$ cat config.mk
export PLATFORM = ihp-sg13g2
export DESIGN_NAME = game_io_hub
export DESIGN_NICKNAME = d
export VERILOG_FILES = /design/src/rtl/game_io_pkg.sv /design/src/rtl/game_io_hub_irq_ctrl.sv /design/src/rtl/game_io_hub.sv
export SDC_FILE = /design/constraint.sdc
export NUM_CORES = 1
export LEC_CHECK = 0
export CAP_MARGIN = 20
export CORE_MARGIN = 30
export CORE_UTILIZATION = 40
export DETAILED_ROUTE_END_ITERATION = 16
export DONT_BUFFER_PORTS = 1
export GPL_TIMING_DRIVEN = 0
export PLACE_DENSITY = 0.64
export RECOVER_POWER = 100
export SLEW_MARGIN = 0
export SYNTH_ARGS = -nofsm -noshare
export SYNTH_HDL_FRONTEND = slang
export SYNTH_SLANG_ARGS = --single-unit
$ cat constraint.sdc
create_clock -name clk -period 2 [get_ports clk]
set_clock_uncertainty 0.1 [all_clocks]
set_input_delay 0.2 -clock clk [delete_from_list [all_inputs] [get_ports clk]]
set_output_delay 0.2 -clock clk [all_outputs]
set_load 0.05 [all_outputs]
$ cat src/rtl/game_io_pkg.sv
// Port map and ctrl bit positions for the KCPSM6 game I/O hub.
package game_io_pkg;

  localparam logic [7:0] P_BTNS  = 8'h00;
  localparam logic [7:0] P_SW    = 8'h01;
  localparam logic [7:0] P_LED   = 8'h02;
  localparam logic [7:0] P_DIG0  = 8'h03;
  localparam logic [7:0] P_DP    = 8'h07;
  localparam logic [7:0] P_GINFO = 8'h09;
  localparam logic [7:0] P_IMASK = 8'h0A;
  localparam logic [7:0] P_IPEND = 8'h0B;
  localparam logic [7:0] P_CTRL  = 8'h0C;
  localparam logic [7:0] P_RAND  = 8'h0F;

  localparam int CTRL_TICK_EN = 0;

endpackage

$ cat src/rtl/game_io_hub_irq_ctrl.sv
// Edge-detected event sources plus a periodic tick, sticky pending bits,
// mask and an ack/re-arm interrupt handshake.
module irq_ctrl
  import game_io_pkg::*;
#(
  parameter int N_IRQ       = 2,
  parameter int TICK_PERIOD = 50_000_000
) (
  input  logic             clk,
  input  logic             rst,
  input  logic [N_IRQ-1:0] irq_src,
  input  logic             tick_en,
  input  logic             mask_we,
  input  logic             pend_we,
  input  logic [N_IRQ:0]   wdata,
  input  logic             interrupt_ack,
  output logic [N_IRQ:0]   irq_mask,
  output logic [N_IRQ:0]   pend,
  output logic             interrupt
);

  localparam int CW = $clog2(TICK_PERIOD);
  localparam logic [CW-1:0] TC = CW'(TICK_PERIOD - 1);

  logic [CW-1:0]    cnt;
  logic             tick;
  logic             armed;
  logic [N_IRQ-1:0] src_q;
  logic [N_IRQ:0]   ev;
  logic [N_IRQ:0]   w1c;

  assign tick = tick_en && (cnt == TC);
  assign ev   = {tick, irq_src & ~src_q};
  assign w1c  = pend_we ? wdata : '0;

  always_ff @(posedge clk or posedge rst) begin
    if (rst) begin
      cnt       <= '0;
      src_q     <= '0;
      irq_mask  <= '0;
      pend      <= '0;
      armed     <= 1'b1;
      interrupt <= 1'b0;
    end else begin
      src_q <= irq_src;
      if (!tick_en || tick)
        cnt <= '0;
      else
        cnt <= cnt + 1'b1;
      if (mask_we)
        irq_mask <= wdata;
      // an event landing on a bit being cleared still sets it
      pend <= (pend & ~w1c) | ev;
      if (interrupt_ack) begin
        interrupt <= 1'b0;
        armed     <= 1'b0;
      end else begin
        if (armed && |(pend & irq_mask))
          interrupt <= 1'b1;
        if (pend_we)
          armed <= 1'b1;
      end
    end
  end

endmodule

$ cat src/rtl/game_io_hub.sv
// Port-mapped register file between kcpsm6 and the game datapath:
// output registers, registered read mux and the interrupt block.
module game_io_hub
  import game_io_pkg::*;
#(
  parameter int TICK_PERIOD = 50_000_000,
  parameter int N_IRQ       = 2,
  parameter int N_DIG       = 4
) (
  input  logic               clk,
  input  logic               rst,
  input  logic [7:0]         port_id,
  input  logic [7:0]         out_port,
  input  logic               write_strobe,
  input  logic               k_write_strobe,
  input  logic               read_strobe,
  output logic [7:0]         in_port,
  output logic               interrupt,
  input  logic               interrupt_ack,
  input  logic [3:0]         db_btns,
  input  logic [7:0]         db_sw,
  input  logic [1:0]         randomized_value,
  input  logic [N_IRQ-1:0]   irq_src,
  output logic [7:0]         led,
  output logic [5*N_DIG-1:0] dig,
  output logic [N_DIG-1:0]   dp,
  output logic [7:0]         game_info
);

  logic           ctrl;
  logic [7:0]     rd;
  logic [N_IRQ:0] irq_mask;
  logic [N_IRQ:0] pend;
  logic           unused_ok;

  // OUTPUTK and read_strobe carry no behaviour here
  assign unused_ok = ^{k_write_strobe, read_strobe};

  irq_ctrl #(
    .N_IRQ       (N_IRQ),
    .TICK_PERIOD (TICK_PERIOD)
  ) u_irq (
    .clk           (clk),
    .rst           (rst),
    .irq_src       (irq_src),
    .tick_en       (ctrl),
    .mask_we       (write_strobe && port_id == P_IMASK),
    .pend_we       (write_strobe && port_id == P_IPEND),
    .wdata         (out_port[N_IRQ:0]),
    .interrupt_ack (interrupt_ack),
    .irq_mask      (irq_mask),
    .pend          (pend),
    .interrupt     (interrupt)
  );

  always_ff @(posedge clk or posedge rst) begin
    if (rst) begin
      led       <= '0;
      dig       <= '0;
      dp        <= '0;
      game_info <= '0;
      ctrl      <= 1'b0;
    end else if (write_strobe) begin
      if (port_id == P_LED)   led       <= out_port;
      if (port_id == P_DP)    dp        <= out_port[N_DIG-1:0];
      if (port_id == P_GINFO) game_info <= out_port;
      if (port_id == P_CTRL)  ctrl      <= out_port[CTRL_TICK_EN];
      for (int k = 0; k < N_DIG; k++)
        if (port_id == 8'(P_DIG0 + k))
          dig[5*k +: 5] <= out_port[4:0];
    end
  end

  always_comb begin
    rd = '0;
    case (port_id)
      P_BTNS:  rd = {4'b0, db_btns};
      P_SW:    rd = db_sw;
      P_LED:   rd[N_IRQ-1:0] = irq_src;
      P_GINFO: rd = game_info;
      P_IMASK: rd[N_IRQ:0] = irq_mask;
      P_IPEND: rd[N_IRQ:0] = pend;
      P_CTRL:  rd[CTRL_TICK_EN] = ctrl;
      P_RAND:  rd = {6'b0, randomized_value};
      default: rd = '0;
    endcase
    for (int k = 0; k < N_DIG; k++)
      if (port_id == 8'(P_DIG0 + k))
        rd = {3'b0, dig[5*k +: 5]};
  end

  always_ff @(posedge clk or posedge rst) begin
    if (rst) in_port <= '0;
    else     in_port <= rd;
  end

endmodule

$ cat ihp-sg13g2_excerpts/config.mk
# From ihp-sg13g2/config.mk (excerpt)
# The design's config.mk overrides what is set with ?=.
export DONT_USE_CELLS += \
sg13g2_lgcp_1 \
sg13g2_sighold \
sg13g2_slgcp_1 \
sg13g2_dfrbp_2
export CORE_MARGIN ?= 17.5
export PLACE_DENSITY ?= 0.65
export MIN_ROUTING_LAYER    ?= Metal2
export MAX_ROUTING_LAYER    ?= Metal5
$ cat ihp-sg13g2_excerpts/tech.lef
# From ihp-sg13g2/lef/sg13g2_tech.lef (excerpt)
LAYER Metal2
  TYPE ROUTING ;
  DIRECTION VERTICAL ;
  PITCH 0.48 ;
  WIDTH 0.20 ;
END Metal2
LAYER Metal3
  TYPE ROUTING ;
  DIRECTION HORIZONTAL ;
  PITCH 0.42 ;
  WIDTH 0.20 ;
END Metal3
LAYER Metal4
  TYPE ROUTING ;
  DIRECTION VERTICAL ;
  PITCH 0.48 ;
  WIDTH 0.20 ;
END Metal4
LAYER Metal5
  TYPE ROUTING ;
  DIRECTION HORIZONTAL ;
  PITCH 0.42 ;
  WIDTH 0.20 ;
END Metal5
# From ihp-sg13g2/lef/sg13g2_stdcell.lef (excerpt)
SITE CoreSite
  CLASS CORE ;
  SIZE 0.48 BY 3.78 ;
END CoreSite
$ cat ihp-sg13g2_excerpts/setRC.tcl
# From ihp-sg13g2/setRC.tcl (excerpt)
# Resistance in kohm and capacitance in pF, per um of wire. Final timing uses extracted values instead.
set_layer_rc -layer Metal2 -resistance 2.53519E-03 -capacitance 1.69121E-04
set_layer_rc -layer Metal3 -resistance 1.54329E-03 -capacitance 1.82832E-04
set_layer_rc -layer Metal4 -resistance 6.31424E-04 -capacitance 1.66454E-04
set_layer_rc -layer Metal5 -resistance 6.84051E-04 -capacitance 8.57431E-05
set_wire_rc -signal -resistance 2.07259E-03 -capacitance 1.73072E-04
set_wire_rc -clock -resistance 2.48603E-03 -capacitance 1.44812E-04
$ cat ihp-sg13g2_excerpts/cells.lib
/* Parts of the Liberty data used for synthesis and timing (excerpt, values as in the source).
   Cells: for some kinds of gate, the type with the most instances after synthesis of the first run.
   Some cells of the worst setup path after synthesis of the first run are included. Some of that
   path's arcs have their delay table, in full. Everything else is left out. */
/* ihp-sg13g2/lib/sg13g2_stdcell_typ_1p20V_25C.lib */
library (sg13g2_stdcell_typ_1p20V_25C) {
  delay_model : table_lookup;
  capacitive_load_unit (1,pf);
  leakage_power_unit : "1pW";
  time_unit : "1ns";
  voltage_unit : "1V";
  nom_temperature : 25;
  nom_voltage : 1.2;
  operating_conditions (sg13g2_stdcell_typ_1p20V_25C) {
    process : 1;
    temperature : 25;
    voltage : 1.2;
  }
  lu_table_template (TIMING_DELAY_7x7ds1) {
    variable_1 : input_net_transition;
    variable_2 : total_output_net_capacitance;
  }
  cell (sg13g2_a21oi_2) {
    area : 14.5152;
    pin (Y) {
      direction : "output";
      function : "!((A1*A2)+B1)";
      timing () {
        related_pin : "A2";
        timing_sense : negative_unate;
        timing_type : combinational;
        cell_rise (TIMING_DELAY_7x7ds1) {
          index_1 ("0.0186, 0.0966, 0.174, 0.3294, 0.6408, 1.263, 2.5074");
          index_2 ("0.001, 0.0468, 0.078, 0.1296, 0.216, 0.36, 0.6");
          values ( \
            "0.0509954, 0.185723, 0.276053, 0.425305, 0.674506, 1.09062, 1.78287", \
            "0.0785486, 0.218856, 0.309313, 0.458601, 0.708429, 1.12431, 1.81796", \
            "0.0945351, 0.246691, 0.338073, 0.487466, 0.737381, 1.15398, 1.84574", \
            "0.115043, 0.29586, 0.39299, 0.545452, 0.796008, 1.21197, 1.90491", \
            "0.139365, 0.374467, 0.487033, 0.653668, 0.913164, 1.33236, 2.02566", \
            "0.166534, 0.485578, 0.62723, 0.82579, 1.11708, 1.55978, 2.26214", \
            "0.203125, 0.633946, 0.824522, 1.08217, 1.43557, 1.9471, 2.70491" \
          );
        }
      }
    }
    pin (A1) {
      direction : "input";
      capacitance : 0.00581304;
    }
    pin (A2) {
      direction : "input";
      capacitance : 0.00608028;
    }
    pin (B1) {
      direction : "input";
      capacitance : 0.00564011;
    }
  }
  cell (sg13g2_buf_4) {
    area : 14.5152;
    pin (X) {
      direction : "output";
      function : "A";
      timing () {
        related_pin : "A";
        timing_sense : positive_unate;
        timing_type : combinational;
        cell_rise (TIMING_DELAY_7x7ds1) {
          index_1 ("0.0186, 0.0966, 0.174, 0.3294, 0.6408, 1.263, 2.5074");
          index_2 ("0.001, 0.0936, 0.156, 0.2592, 0.432, 0.72, 1.2");
          values ( \
            "0.0708627, 0.146472, 0.190494, 0.262318, 0.382614, 0.582578, 0.915767", \
            "0.112562, 0.189354, 0.233147, 0.305124, 0.425221, 0.625319, 0.958699", \
            "0.142069, 0.221334, 0.264958, 0.336668, 0.456993, 0.657009, 0.989728", \
            "0.186016, 0.270647, 0.313167, 0.384914, 0.504516, 0.704125, 1.03711", \
            "0.250398, 0.343617, 0.387176, 0.458528, 0.576566, 0.774763, 1.10751", \
            "0.343592, 0.452729, 0.497676, 0.567669, 0.685707, 0.882699, 1.21466", \
            "0.476174, 0.609273, 0.659483, 0.731131, 0.84833, 1.04444, 1.3752" \
          );
        }
      }
    }
    pin (A) {
      direction : "input";
      capacitance : 0.00370215;
    }
  }
  cell (sg13g2_dfrbpq_1) {
    area : 48.9888;
    cell_leakage_power : 510.516;
    pin (Q) {
      direction : "output";
      function : "IQ";
    }
    pin (CLK) {
      direction : "input";
      capacitance : 0.00276968;
    }
    pin (D) {
      direction : "input";
      capacitance : 0.00141962;
    }
    pin (RESET_B) {
      direction : "input";
      capacitance : 0.00508666;
    }
    ff (IQ,IQN) {
      clear : "RESET_B'";
      clocked_on : "CLK";
      next_state : "D";
    }
  }
  cell (sg13g2_mux2_1) {
    area : 18.144;
    cell_leakage_power : 246.339;
    pin (X) {
      direction : "output";
      function : "(!S*A0)+(S*A1)";
    }
    pin (A0) {
      direction : "input";
      capacitance : 0.00278055;
    }
    pin (A1) {
      direction : "input";
      capacitance : 0.00288461;
    }
    pin (S) {
      direction : "input";
      capacitance : 0.00505031;
    }
  }
  cell (sg13g2_nor2_1) {
    area : 7.2576;
    cell_leakage_power : 82.9235;
    pin (Y) {
      direction : "output";
      function : "!(A+B)";
    }
    pin (A) {
      direction : "input";
      capacitance : 0.00304068;
    }
    pin (B) {
      direction : "input";
      capacitance : 0.00291906;
    }
  }
  cell (sg13g2_o21ai_1) {
    area : 9.072;
    cell_leakage_power : 126.64;
    pin (Y) {
      direction : "output";
      function : "!((A1+A2)*B1)";
    }
    pin (A1) {
      direction : "input";
      capacitance : 0.00337155;
    }
    pin (A2) {
      direction : "input";
      capacitance : 0.0033406;
    }
    pin (B1) {
      direction : "input";
      capacitance : 0.00320963;
    }
  }
  cell (sg13g2_or3_1) {
    area : 12.7008;
    pin (X) {
      direction : "output";
      function : "(A+B+C)";
      timing () {
        related_pin : "C";
        timing_sense : positive_unate;
        timing_type : combinational;
        cell_fall (TIMING_DELAY_7x7ds1) {
          index_1 ("0.0186, 0.0966, 0.174, 0.3294, 0.6408, 1.263, 2.5074");
          index_2 ("0.001, 0.0234, 0.039, 0.0648, 0.108, 0.18, 0.3");
          values ( \
            "0.11264, 0.18736, 0.225768, 0.284654, 0.381402, 0.541525, 0.807811", \
            "0.141305, 0.216676, 0.254781, 0.314059, 0.410709, 0.570823, 0.837259", \
            "0.164365, 0.241043, 0.27962, 0.339115, 0.436031, 0.596188, 0.862563", \
            "0.199386, 0.278259, 0.316905, 0.37684, 0.474305, 0.634851, 0.901166", \
            "0.247848, 0.333104, 0.372336, 0.432446, 0.529649, 0.690653, 0.957826", \
            "0.310212, 0.407046, 0.448191, 0.509213, 0.606431, 0.766258, 1.0334", \
            "0.393843, 0.510343, 0.555991, 0.619816, 0.718433, 0.879112, 1.14576" \
          );
        }
      }
    }
    pin (A) {
      direction : "input";
      capacitance : 0.00259423;
    }
    pin (B) {
      direction : "input";
      capacitance : 0.00252763;
    }
    pin (C) {
      direction : "input";
      capacitance : 0.00240308;
    }
  }
}
* Use of the excerpt's cells after synthesis of the first run
Instances and area:
- dfrbpq_1 | count 85, area 4164.0 µm²
- mux2_1 | count 47, area 852.8 µm²
- o21ai_1 | count 29, area 263.1 µm²
- nor2_1 | count 29, area 210.5 µm²
- or3_1 | count 6, area 76.2 µm²
- buf_4 | count 4, area 58.1 µm²
- a21oi_2 | count 1, area 14.5 µm²
- other types (26) | count 184, area 1799.3 µm²
- total | count 385, area 7438.5 µm²

* Cell delays on the worst setup path before layout of the first run
No wires, ideal clock.
Start of the path: path kind flip-flop to flip-flop, launch clock arrival 0.0000 ns
Arc by arc:
- dfrbpq_1 | pins CLK -> Q, transitions rise -> rise, slew at the input 0.0000 ns, load 0.0169 pF, arc delay 0.1935 ns
- and4_2 | pins A -> X, transitions rise -> rise, slew at the input 0.0781 ns, load 0.0165 pF, arc delay 0.2003 ns
- and4_1 | pins D -> X, transitions rise -> rise, slew at the input 0.0685 ns, load 0.0039 pF, arc delay 0.1682 ns
- buf_4 | pins A -> X, transitions rise -> rise, slew at the input 0.0426 ns, load 0.0202 pF, arc delay 0.0995 ns
- nand4_1 | pins B -> Y, transitions rise -> fall, slew at the input 0.0382 ns, load 0.0058 pF, arc delay 0.1166 ns
- buf_4 | pins A -> X, transitions fall -> fall, slew at the input 0.1082 ns, load 0.0301 pF, arc delay 0.1241 ns
- or3_1 | pins C -> X, transitions fall -> fall, slew at the input 0.0402 ns, load 0.0060 pF, arc delay 0.1373 ns
- a21oi_2 | pins A2 -> Y, transitions fall -> rise, slew at the input 0.0437 ns, load 0.0014 pF, arc delay 0.0611 ns
End of the path: data arrival time 1.1005 ns, data required time 1.7779 ns, path slack 0.6774 ns

==> results of run 1 <==
## cells in the final DEF (no fill, tap or decap)
cell,n
xor2_1,8
a22oi_1,15
o21ai_1,29
nand3_1,17
mux2_1,47
and2_1,5
nor4_2,2
and4_1,4
a21o_1,1
or3_1,6
buf_1,40
dlygate4sd3_1,21
or2_1,4
nor4_1,5
dfrbpq_1,85
nor3_1,6
nand2_1,27
nand4_1,12
nand2b_1,5
buf_8,16
and3_1,2
a221oi_1,2
or4_1,2
inv_1,26
nand3b_1,6
nor2b_1,7
dlygate4sd2_1,1
xnor2_1,7
nor2_1,30
buf_4,2
a21oi_1,18
## layout make-up
class                   instances  share of cell area
flip-flops and latches         85               0.498
inverters                      15             0.00976
multi-input cells             267               0.359
clock buffers                  17              0.0468
plain buffers                  18              0.0173
repair buffers                 45              0.0618
clock inverters                11             0.00716
## kinds of logic (layout without fill, tap and decap cells)
kind of cell,Yosys count,in the layout,share of synthesized area
multiplexers,47,47,0.115
buffers and inverters,33,106,0.0334
AND/OR/NAND/NOR,140,140,0.177
AO/OA/AOI/OAI,65,65,0.0855
XOR/XNOR,15,15,0.0293
flip-flops,85,85,0.560
## final timing paths
kind / from / endpoint / slack, ns
max: port_id[5] / game_info[3] / 0.17
min: db_sw[4] / in_port[4] / 0.02
max reg2reg: u_irq.cnt[9] / u_irq.cnt[2] / 0.29
min reg2reg: u_irq.src_q[0] / u_irq.pend[0] / 0.16
max in group asynchronous: rst / u_irq.cnt[21] / 1.03
min in group asynchronous: rst / u_irq.src_q[1] / 0.13
## what timing repair did
item,4_1_cts,5_1_grt
hold buffers,21,0
endpoints found under the hold margin,57,0
setup buffers,0,0
## worst max-delay path, delay by kind of cell
kind / cells / cell delay, ns
muxes: 1 / 0.17
and+or+nand+nor: 3 / 0.55
buffers and inverters: 4 / 1.01
## synth_stat cells (all sizes together)
cell type	number	area, um2
dfrbpq	85	4160
mux2	47	853
nor2	30	221
o21ai	29	263
nand2	27	196
a21oi	18	169
buf	18	167
nand3	17	154
a22oi	15	163
inv	15	81.6
nand4	12	131
xor2	8	116
nor2b	7	63.5
nor4	7	98.0
xnor2	7	102
nand3b	6	76.2
nor3	6	61.7
or3	6	76.2
and2	5	45.4
nand2b	5	45.4
and4	4	59.9
or2	4	36.3
a221oi	2	29.0
and3	2	25.4
or4	2	29.0
a21o	1	12.7
## stage by stage
stage                     hold slack (ns)  instances  power [uW]  cell area, um2
after global placement              0.134        385        2580            7440
after global routing               0.0223        458        3770            8370
after floorplan                     0.132        385        2540            7440
final                              0.0241        458        3660            8370
after detailed placement            0.134        409        2580            7610
after CTS                         0.00245        458        3690            8410
## sequential cells by signal, indices dropped and copies added (netlist names)
register and cells:
u_irq.cnt 26, dig 20, game_info 8, in_port 8, led 8, dp 4, u_irq.irq_mask 3, u_irq.pend 3
u_irq.src_q 2, ctrl 1, u_irq.armed 1, u_irq.interrupt 1
## power groups by stage
stage | clock (uW) | sequential [uW] | combinational, uW
after floorplan | 0 | 2450 | 86.6
after global placement | 0 | 2480 | 106
after detailed placement | 0 | 2470 | 119
after CTS | 1100 | 2440 | 152
after global routing | 1170 | 2440 | 165
final | 1080 | 2440 | 150
## routing by layer
layer   vias up  global-route usage  wire, um
Metal2     1525               0.143      8560
Metal1     1578                   -         -
Metal4        0            0.000342       357
Metal3       73              0.0983      7760
Metal5        -                   0         0
==> impl_metrics.toml, run 1 <==
[floorplanning]
fp-row-count = 36
taps = 0
core_um2 = 18500
dieArea_um2 = 38600
initial_utilization = 0.402
fp.dieW_um = 196
die_height_um = 196
ios = 87

[hold_path]
min_path_type = "in -> reg"
whs_path_depth = 3

[sta]
setup_viol = 0
fin_ws_ns = 0.174
rsz0062_at_grt = "false"
tns_ns = 0
max_slew.worst_pin.slew_ns = 0.528
fmax_mhz = 548
timing.final.crit_period_ns = 1.83
fin_crit_sh = 0.913
drv_fanout = 1
finalHoldViolCount = 0
relSlewSlack = 0.789
slew_violations = 0

[critical_path]
rr_worst_depth = 7
critPathMostFrequentCell = "buf_1"
slowest_stage = "dlygate4sd3_1"
cp_max_fo = 8
cp_data_required_time_ns = 2.12
cp-end-kind = "register"
crit_path_max_incr_delay_ns = 0.38
crit_type = "in -> reg"
critPathLaunchType = "input pin"
path_cells = "dlygate4sd3_1 -> nor4_2 -> and2_1 -> buf_1 -> nand3_1 -> dlygate4sd2_1 -> buf_1 -> mux2_1"
worstPathArrival_ns = 1.94

[drt]
dr.pass1.iters = 4
routed_wl_um = 16700
vias_per_cell = 6.93
routedWlPerCell_um = 36.4
drt_iter0_drc = 126
vias = 3176
ant_nets = 0
drc_errors = 0

[layout]
seqCellArea_um2 = 4160
layout-drive-gt1-share = 0.0437
final_util = 0.453
final.fill_count = 1081
diodes = 0
area_delta_synth_final_pct = 12.5
multi_input_comb_area_um2 = 3010
num-nets-final = 487

[place]
portBuffers = 0
gp_congestion = 0.518
dpl.hpwl_um = 12900
dpl_worst_slack_ns = 0.266

[power]
pwr-share-clk = 0.294
comb_power_share = 0.041
seqPwrFrac = 0.665
p_int_uw = 3040
ir_drop_v = 0.0110
p_switching_uw = 628
switching_share = 0.171
cellPowerDensity_nw_per_um2 = 438
p_leak_uw = 0.677

[run_status]
run_status = "complete, but fails checks"
violations = "fanout limit"

[synthesis]
syn_inst = 385
syn_area_um2 = 7440
synth-seq-cells = 85
yosysUniqueCellTypes = 33
seq_area_frac_synth = 0.560
syn_nets = 423
syn_avg_cell_area_um2 = 19.3
ys_warn_count = 1

[clock_network]
postCtsResizedCells = 0
path_clk_slew_ns = 0.04
clk_latency_ns = 0.33
cts_buffers = 17
cts-root-buf = "buf_4"
clk_path_buf_depth = 2
cts_tree = "built"
cts_max_level = 4
clock_sink_count = 85

[global_route]
grt_pass1_wl_um = 25500
grt_pass1_vias = 3383
track_usage = 0.0593
antenna_found_initial = 0
overflow = 0
grt_max_degree = 17

[run]
drv_cap = 0
No activity file was read; power rests on OpenSTA's default activity.
==> run 2, diff against run 1 <==
--- a/config.mk
+++ b/config.mk
@@ -7,11 +7,12 @@
 export LEC_CHECK = 0
 export CAP_MARGIN = 20
 export CORE_MARGIN = 30
-export CORE_UTILIZATION = 40
+export CORE_UTILIZATION = 30
+export CTS_BUF_LIST = sg13g2_buf_8
 export DETAILED_ROUTE_END_ITERATION = 16
 export DONT_BUFFER_PORTS = 1
 export GPL_TIMING_DRIVEN = 0
-export PLACE_DENSITY = 0.64
+export PLACE_DENSITY = 0.51
 export RECOVER_POWER = 100
 export SLEW_MARGIN = 0
 export SYNTH_ARGS = -nofsm -noshare
==> run 2 against run 1 <==
Power rose by 0.41%; the run still ends with fanout limit unresolved; sequential power about the same; setup slack better by 0.050 ns; critical path depth down 4; largest power group unchanged; via count is 1.7% lower; critical path type unchanged; register-to-register slack worse by 0.04 ns; design area is 0.65% lower; maximum frequency rose by 2.8%; clock power barely moved.
==> impl_metrics.toml, run 2 (synthesis results as in run 1) <==
[critical_path]
cp_data_required_time_ns = 2.01
cp_max_fo = 8
critPathLaunchType = "input pin"
regToRegStartpoint = "u_irq.cnt[9]"
crit_type = "in -> reg"
cp-end-kind = "register"
worstPathArrival_ns = 1.79
rrSetupSlack_ns = 0.25
rr_worst_depth = 7
reg2reg_to = "u_irq.cnt[2]"

[sta]
drv_fanout = 1
tns_ns = 0
fin_crit_sh = 0.888
fmax_mhz = 563
setup_viol = 0
timing.final.crit_period_ns = 1.78
relSlewSlack = 0.725
fin_ws_ns = 0.224
rsz0062_at_grt = "false"
holdWs_ns = 0.0332
finalHoldViolCount = 0
slew_violations = 0
max_slew.worst_pin.slew_ns = 0.689

[power]
cellPowerDensity_nw_per_um2 = 443
power_uw = 3680
ir_drop_v = 0.00682
p_leak_uw = 1.03

[hold_path]
min_delay_worst_endpoint = "game_info[1]"
hold_start = "out_port[1]"
whs_path_depth = 2
min_path_type = "in -> reg"

[global_route]
antenna_found_initial = 0
grt_pass1_vias = 3278
track_usage = 0.0498
grt_pass1_wl_um = 26000
overflow = 0
grt_max_degree = 17

[layout]
seqCellArea_um2 = 4160
layout-drive-gt1-share = 0.0484
reg_top3 = "u_irq.cnt (26), dig (20)"
layout_commonest_cell = "dfrbpq_1"
final_cell_mix = "85 x dfrbpq_1, 47 x mux2_1, 41 x buf_1"
regMostFlops = "u_irq.cnt"
num-nets-final = 484
final.fill_count = 1581
final_cells = 455
diodes = 0
largest_reg_flops = 26
area_delta_synth_final_pct = 11.8
multi_input_comb_area_um2 = 3000

[clock_network]
clk_latency_ns = 0.23
cts-root-buf = "buf_8"
path_clk_slew_ns = 0.03
holdBufCountCts = 16
clk_path_buf_depth = 2
clock_sink_count = 85
postCtsResizedCells = 0
cts_buffers = 17
cts_max_level = 4
cts_tree = "built"
post-cts-setup-buffer-count = 0

[place]
portBuffers = 0
gp_congestion = 0.506
dpl.hpwl_um = 13600
place_inst = 411
dpl_worst_slack_ns = 0.248

[floorplanning]
ios = 87
initial_utilization = 0.306
dieArea_um2 = 47300
fp-row-count = 41
fp.dieW_um = 217
die_height_um = 217
taps = 0
core_um2 = 24300

[run]
drv_cap = 0

[drt]
vias = 3121
routedWlPerCell_um = 38.5
ant_nets = 0
drt_iter0_drc = 153
vias_per_cell = 6.86
dr.pass1.iters = 4
routed_wl_um = 17500
drc_errors = 0

[run_status]
run_status = "complete, but fails checks"
violations = "fanout limit"
## run 2: changes by cell type in the layout (fill, tap and decap cells not counted), sizes merged
cell         delta
dlygate4sd2     -1
dlygate4sd3     -5
buf             +3
## run 2: where the power goes
group / switching (uW) / internal, uW
logic: 77.6 / 67.4
clock network: 457 / 635
registers: 93.0 / 2350
## run 2: final cells by class
type                            count  area share
Inverter                           15     0.00982
Multi-Input combinational cell    267       0.361
Clock buffer                       17      0.0482
Timing Repair Buffer               42      0.0541
Sequential cell                    85       0.501
Clock inverter                     11     0.00720
Buffer                             18      0.0183
## run 2: worst max path at each step
stage | startpoint | endpoint | slack, ns | cells past startpoint
after global placement | rst | led[5] | -0.62 | 1
after detailed placement | port_id[1] | dig[11] | 0.25 | 7
after CTS | u_irq.cnt[18] | u_irq.cnt[2] | 0.25 | 7
final | port_id[6] | dig[15] | 0.22 | 4
after floorplan | rst | ctrl | 0.02 | 1
after global routing | port_id[6] | game_info[3] | 0.05 | 7
## run 2: per-layer routing
layer	global-route usage	vias up	wire length, um
Metal1	-	1576	-
Metal2	0.119	1512	9020
Metal3	0.0836	33	8260
Metal4	0	0	255
Metal5	0	-	0
## run 2: worst max-delay path, stage by stage
cell and delay [ns]:
nor4_1 0.56, nand2_1 0.36, nor2_1 0.42, mux2_1 0.24
## run 2: per-stage QoR
step           utilization  instance area, um2
2_1_floorplan            -                7440
3_3_place_gp         0.306                7440
3_5_place_dp         0.314                7630
4_1_cts              0.343                8350
5_1_grt              0.342                8310
6_report             0.342                8310
==> run 3, diff against run 2 <==
--- a/config.mk
+++ b/config.mk
@@ -12,6 +12,7 @@
 export DETAILED_ROUTE_END_ITERATION = 16
 export DONT_BUFFER_PORTS = 1
 export GPL_TIMING_DRIVEN = 0
+export MAX_ROUTING_LAYER = Metal4
 export PLACE_DENSITY = 0.51
 export RECOVER_POWER = 100
 export SLEW_MARGIN = 0
==> run 3 against run 2 <==
The flow still finishes with violations (fanout limit); global-route usage grew 1.9 points; cell count unchanged; utilization did not move; hold slack improved by 0.00089 ns; sequential cell count unchanged; setup slack got worse by 0.012 ns; clock power about the same; critical path type unchanged; largest cell class unchanged; highest routed layer unchanged.
==> impl_metrics.toml, run 3 (synthesis results as in run 1) <==
[sta]
max_slew.worst_pin.slew_ns = 0.708
timing.final.crit_period_ns = 1.79
fin_crit_sh = 0.894
finalHoldViolCount = 0
slew_violations = 0
relSlewSlack = 0.718
fmax_mhz = 559
drv_fanout = 1
rsz0062_at_grt = "false"
tns_ns = 0
setup_viol = 0

[clock_network]
path_clk_slew_ns = 0.03
cts_max_level = 4
post-cts-setup-buffer-count = 0
clk_path_buf_depth = 2
cts_tree = "built"
cts-root-buf = "buf_8"
cts_buffers = 17
clk_latency_ns = 0.23
clock_sink_count = 85

[critical_path]
crit_path_max_incr_delay_ns = 0.58
path_cells = "nor4_1 -> nand2_1 -> nor2_1 -> mux2_1"
cp-end-kind = "register"
cp_top_family = "simple AND/OR/NAND/NOR gates"
crit_type = "in -> reg"
cp_max_fo = 8
cp_data_required_time_ns = 2.01
rr_worst_depth = 7
worst-path-buf-inv = 0
slowest_stage = "nor4_1"
worstPathArrival_ns = 1.80
cp_num_cells = 4
critPathLaunchType = "input pin"

[power]
p_leak_uw = 1.03
comb_power_share = 0.039
pwr-share-clk = 0.297
ir_drop_v = 0.00682
p_int_uw = 3050
cellPowerDensity_nw_per_um2 = 443
switching_share = 0.171
p_switching_uw = 628
seqPwrFrac = 0.663

[global_route]
grt_max_degree = 17
antenna_found_initial = 0
overflow = 0
track_usage = 0.0688
grt_pass1_wl_um = 26000
grt_pass1_vias = 3310

[drt]
metal2Wirelength_um = 8940
vias = 3139
wl_metal3_um = 8330
routedWlPerCell_um = 38.5
routed_wl_um = 17500
highest_layer = "Metal4"
route.metal4.wl_um = 252
drt_iter0_drc = 131
drc_errors = 0
vias_per_cell = 6.90
dr.pass1.iters = 5
ant_nets = 0

[floorplanning]
initial_utilization = 0.306
core_um2 = 24300
fp-row-count = 41
ios = 87
fp.dieW_um = 217
taps = 0
die_height_um = 217
dieArea_um2 = 47300

[layout]
final_cell_mix = "85 x dfrbpq_1, 47 x mux2_1, 41 x buf_1"
final_util = 0.342
largest_reg_flops = 26
num-nets-final = 484
final.fill_count = 1581
diodes = 0
layout-drive-gt1-share = 0.0484
reg_top3 = "u_irq.cnt (26), dig (20)"
regMostFlops = "u_irq.cnt"
area_delta_synth_final_pct = 11.8
layout_commonest_cell = "dfrbpq_1"

[hold_path]
whs_path_depth = 2
min_path_type = "in -> reg"

[place]
dpl.hpwl_um = 13600
portBuffers = 0
gp_congestion = 0.626

[run_status]
violations = "fanout limit"
run_status = "complete, but fails checks"

[run]
drv_cap = 0
[run 3: cell counts in the layout (fill, tap and decap cells not counted)]
No cell type changed its count.
[run 3: repair_timing]
item	CTS	global route
hold buffers	16	0
resized for setup	0	0
hold endpoints to repair	42	0
[run 3: metrics by stage]
stage	power (uW)	std cells	instance area, um2	hold WS, ns	setup WS, ns
floorplan	2540	385	7440	0.132	0.0208
global placement	2590	385	7440	0.135	-0.622
detailed placement	2590	411	7630	0.135	0.248
CTS	3710	455	8350	0.0210	0.246
global route	3780	455	8310	0.0403	0.0530
finish	3680	455	8310	0.0341	0.212
[run 3: final cells by class]
type                    instances  area [um2]  share of cell area
clock buffers                  17         401              0.0482
multi-input cells             267        3000               0.361
flip-flops and latches         85        4160               0.501
inverters                      15        81.6             0.00982
plain buffers                  18         152              0.0183
clock inverters                11        59.9             0.00720
repair buffers                 42         450              0.0541
[run 3: path summary, 6_finish.rpt]
path | startpoint | end | slack (ns)
max | port_id[6] | dig[15] | 0.21
min | out_port[1] | game_info[1] | 0.03
max reg2reg | u_irq.cnt[9] | u_irq.cnt[20] | 0.26
min reg2reg | u_irq.src_q[1] | u_irq.pend[1] | 0.16
max in group asynchronous | rst | dp[1] | 0.87
min in group asynchronous | rst | dig[0] | 0.30
[run 3: power groups by stage]
stage | sequential (uW) | clock, uW | combinational [uW]
2_1_floorplan | 2450 | 0 | 86.6
3_3_place_gp | 2480 | 0 | 110
3_5_place_dp | 2470 | 0 | 122
4_1_cts | 2440 | 1120 | 149
5_1_grt | 2450 | 1180 | 161
6_report | 2440 | 1090 | 145
[run 3: per-layer routing]
| layer | track usage | up-vias |
|---|---|---|
| Metal4 | 0 | 0 |
| Metal3 | 0.0840 | 37 |
| Metal5 | - | - |
| Metal1 | - | 1575 |
| Metal2 | 0.118 | 1527 |
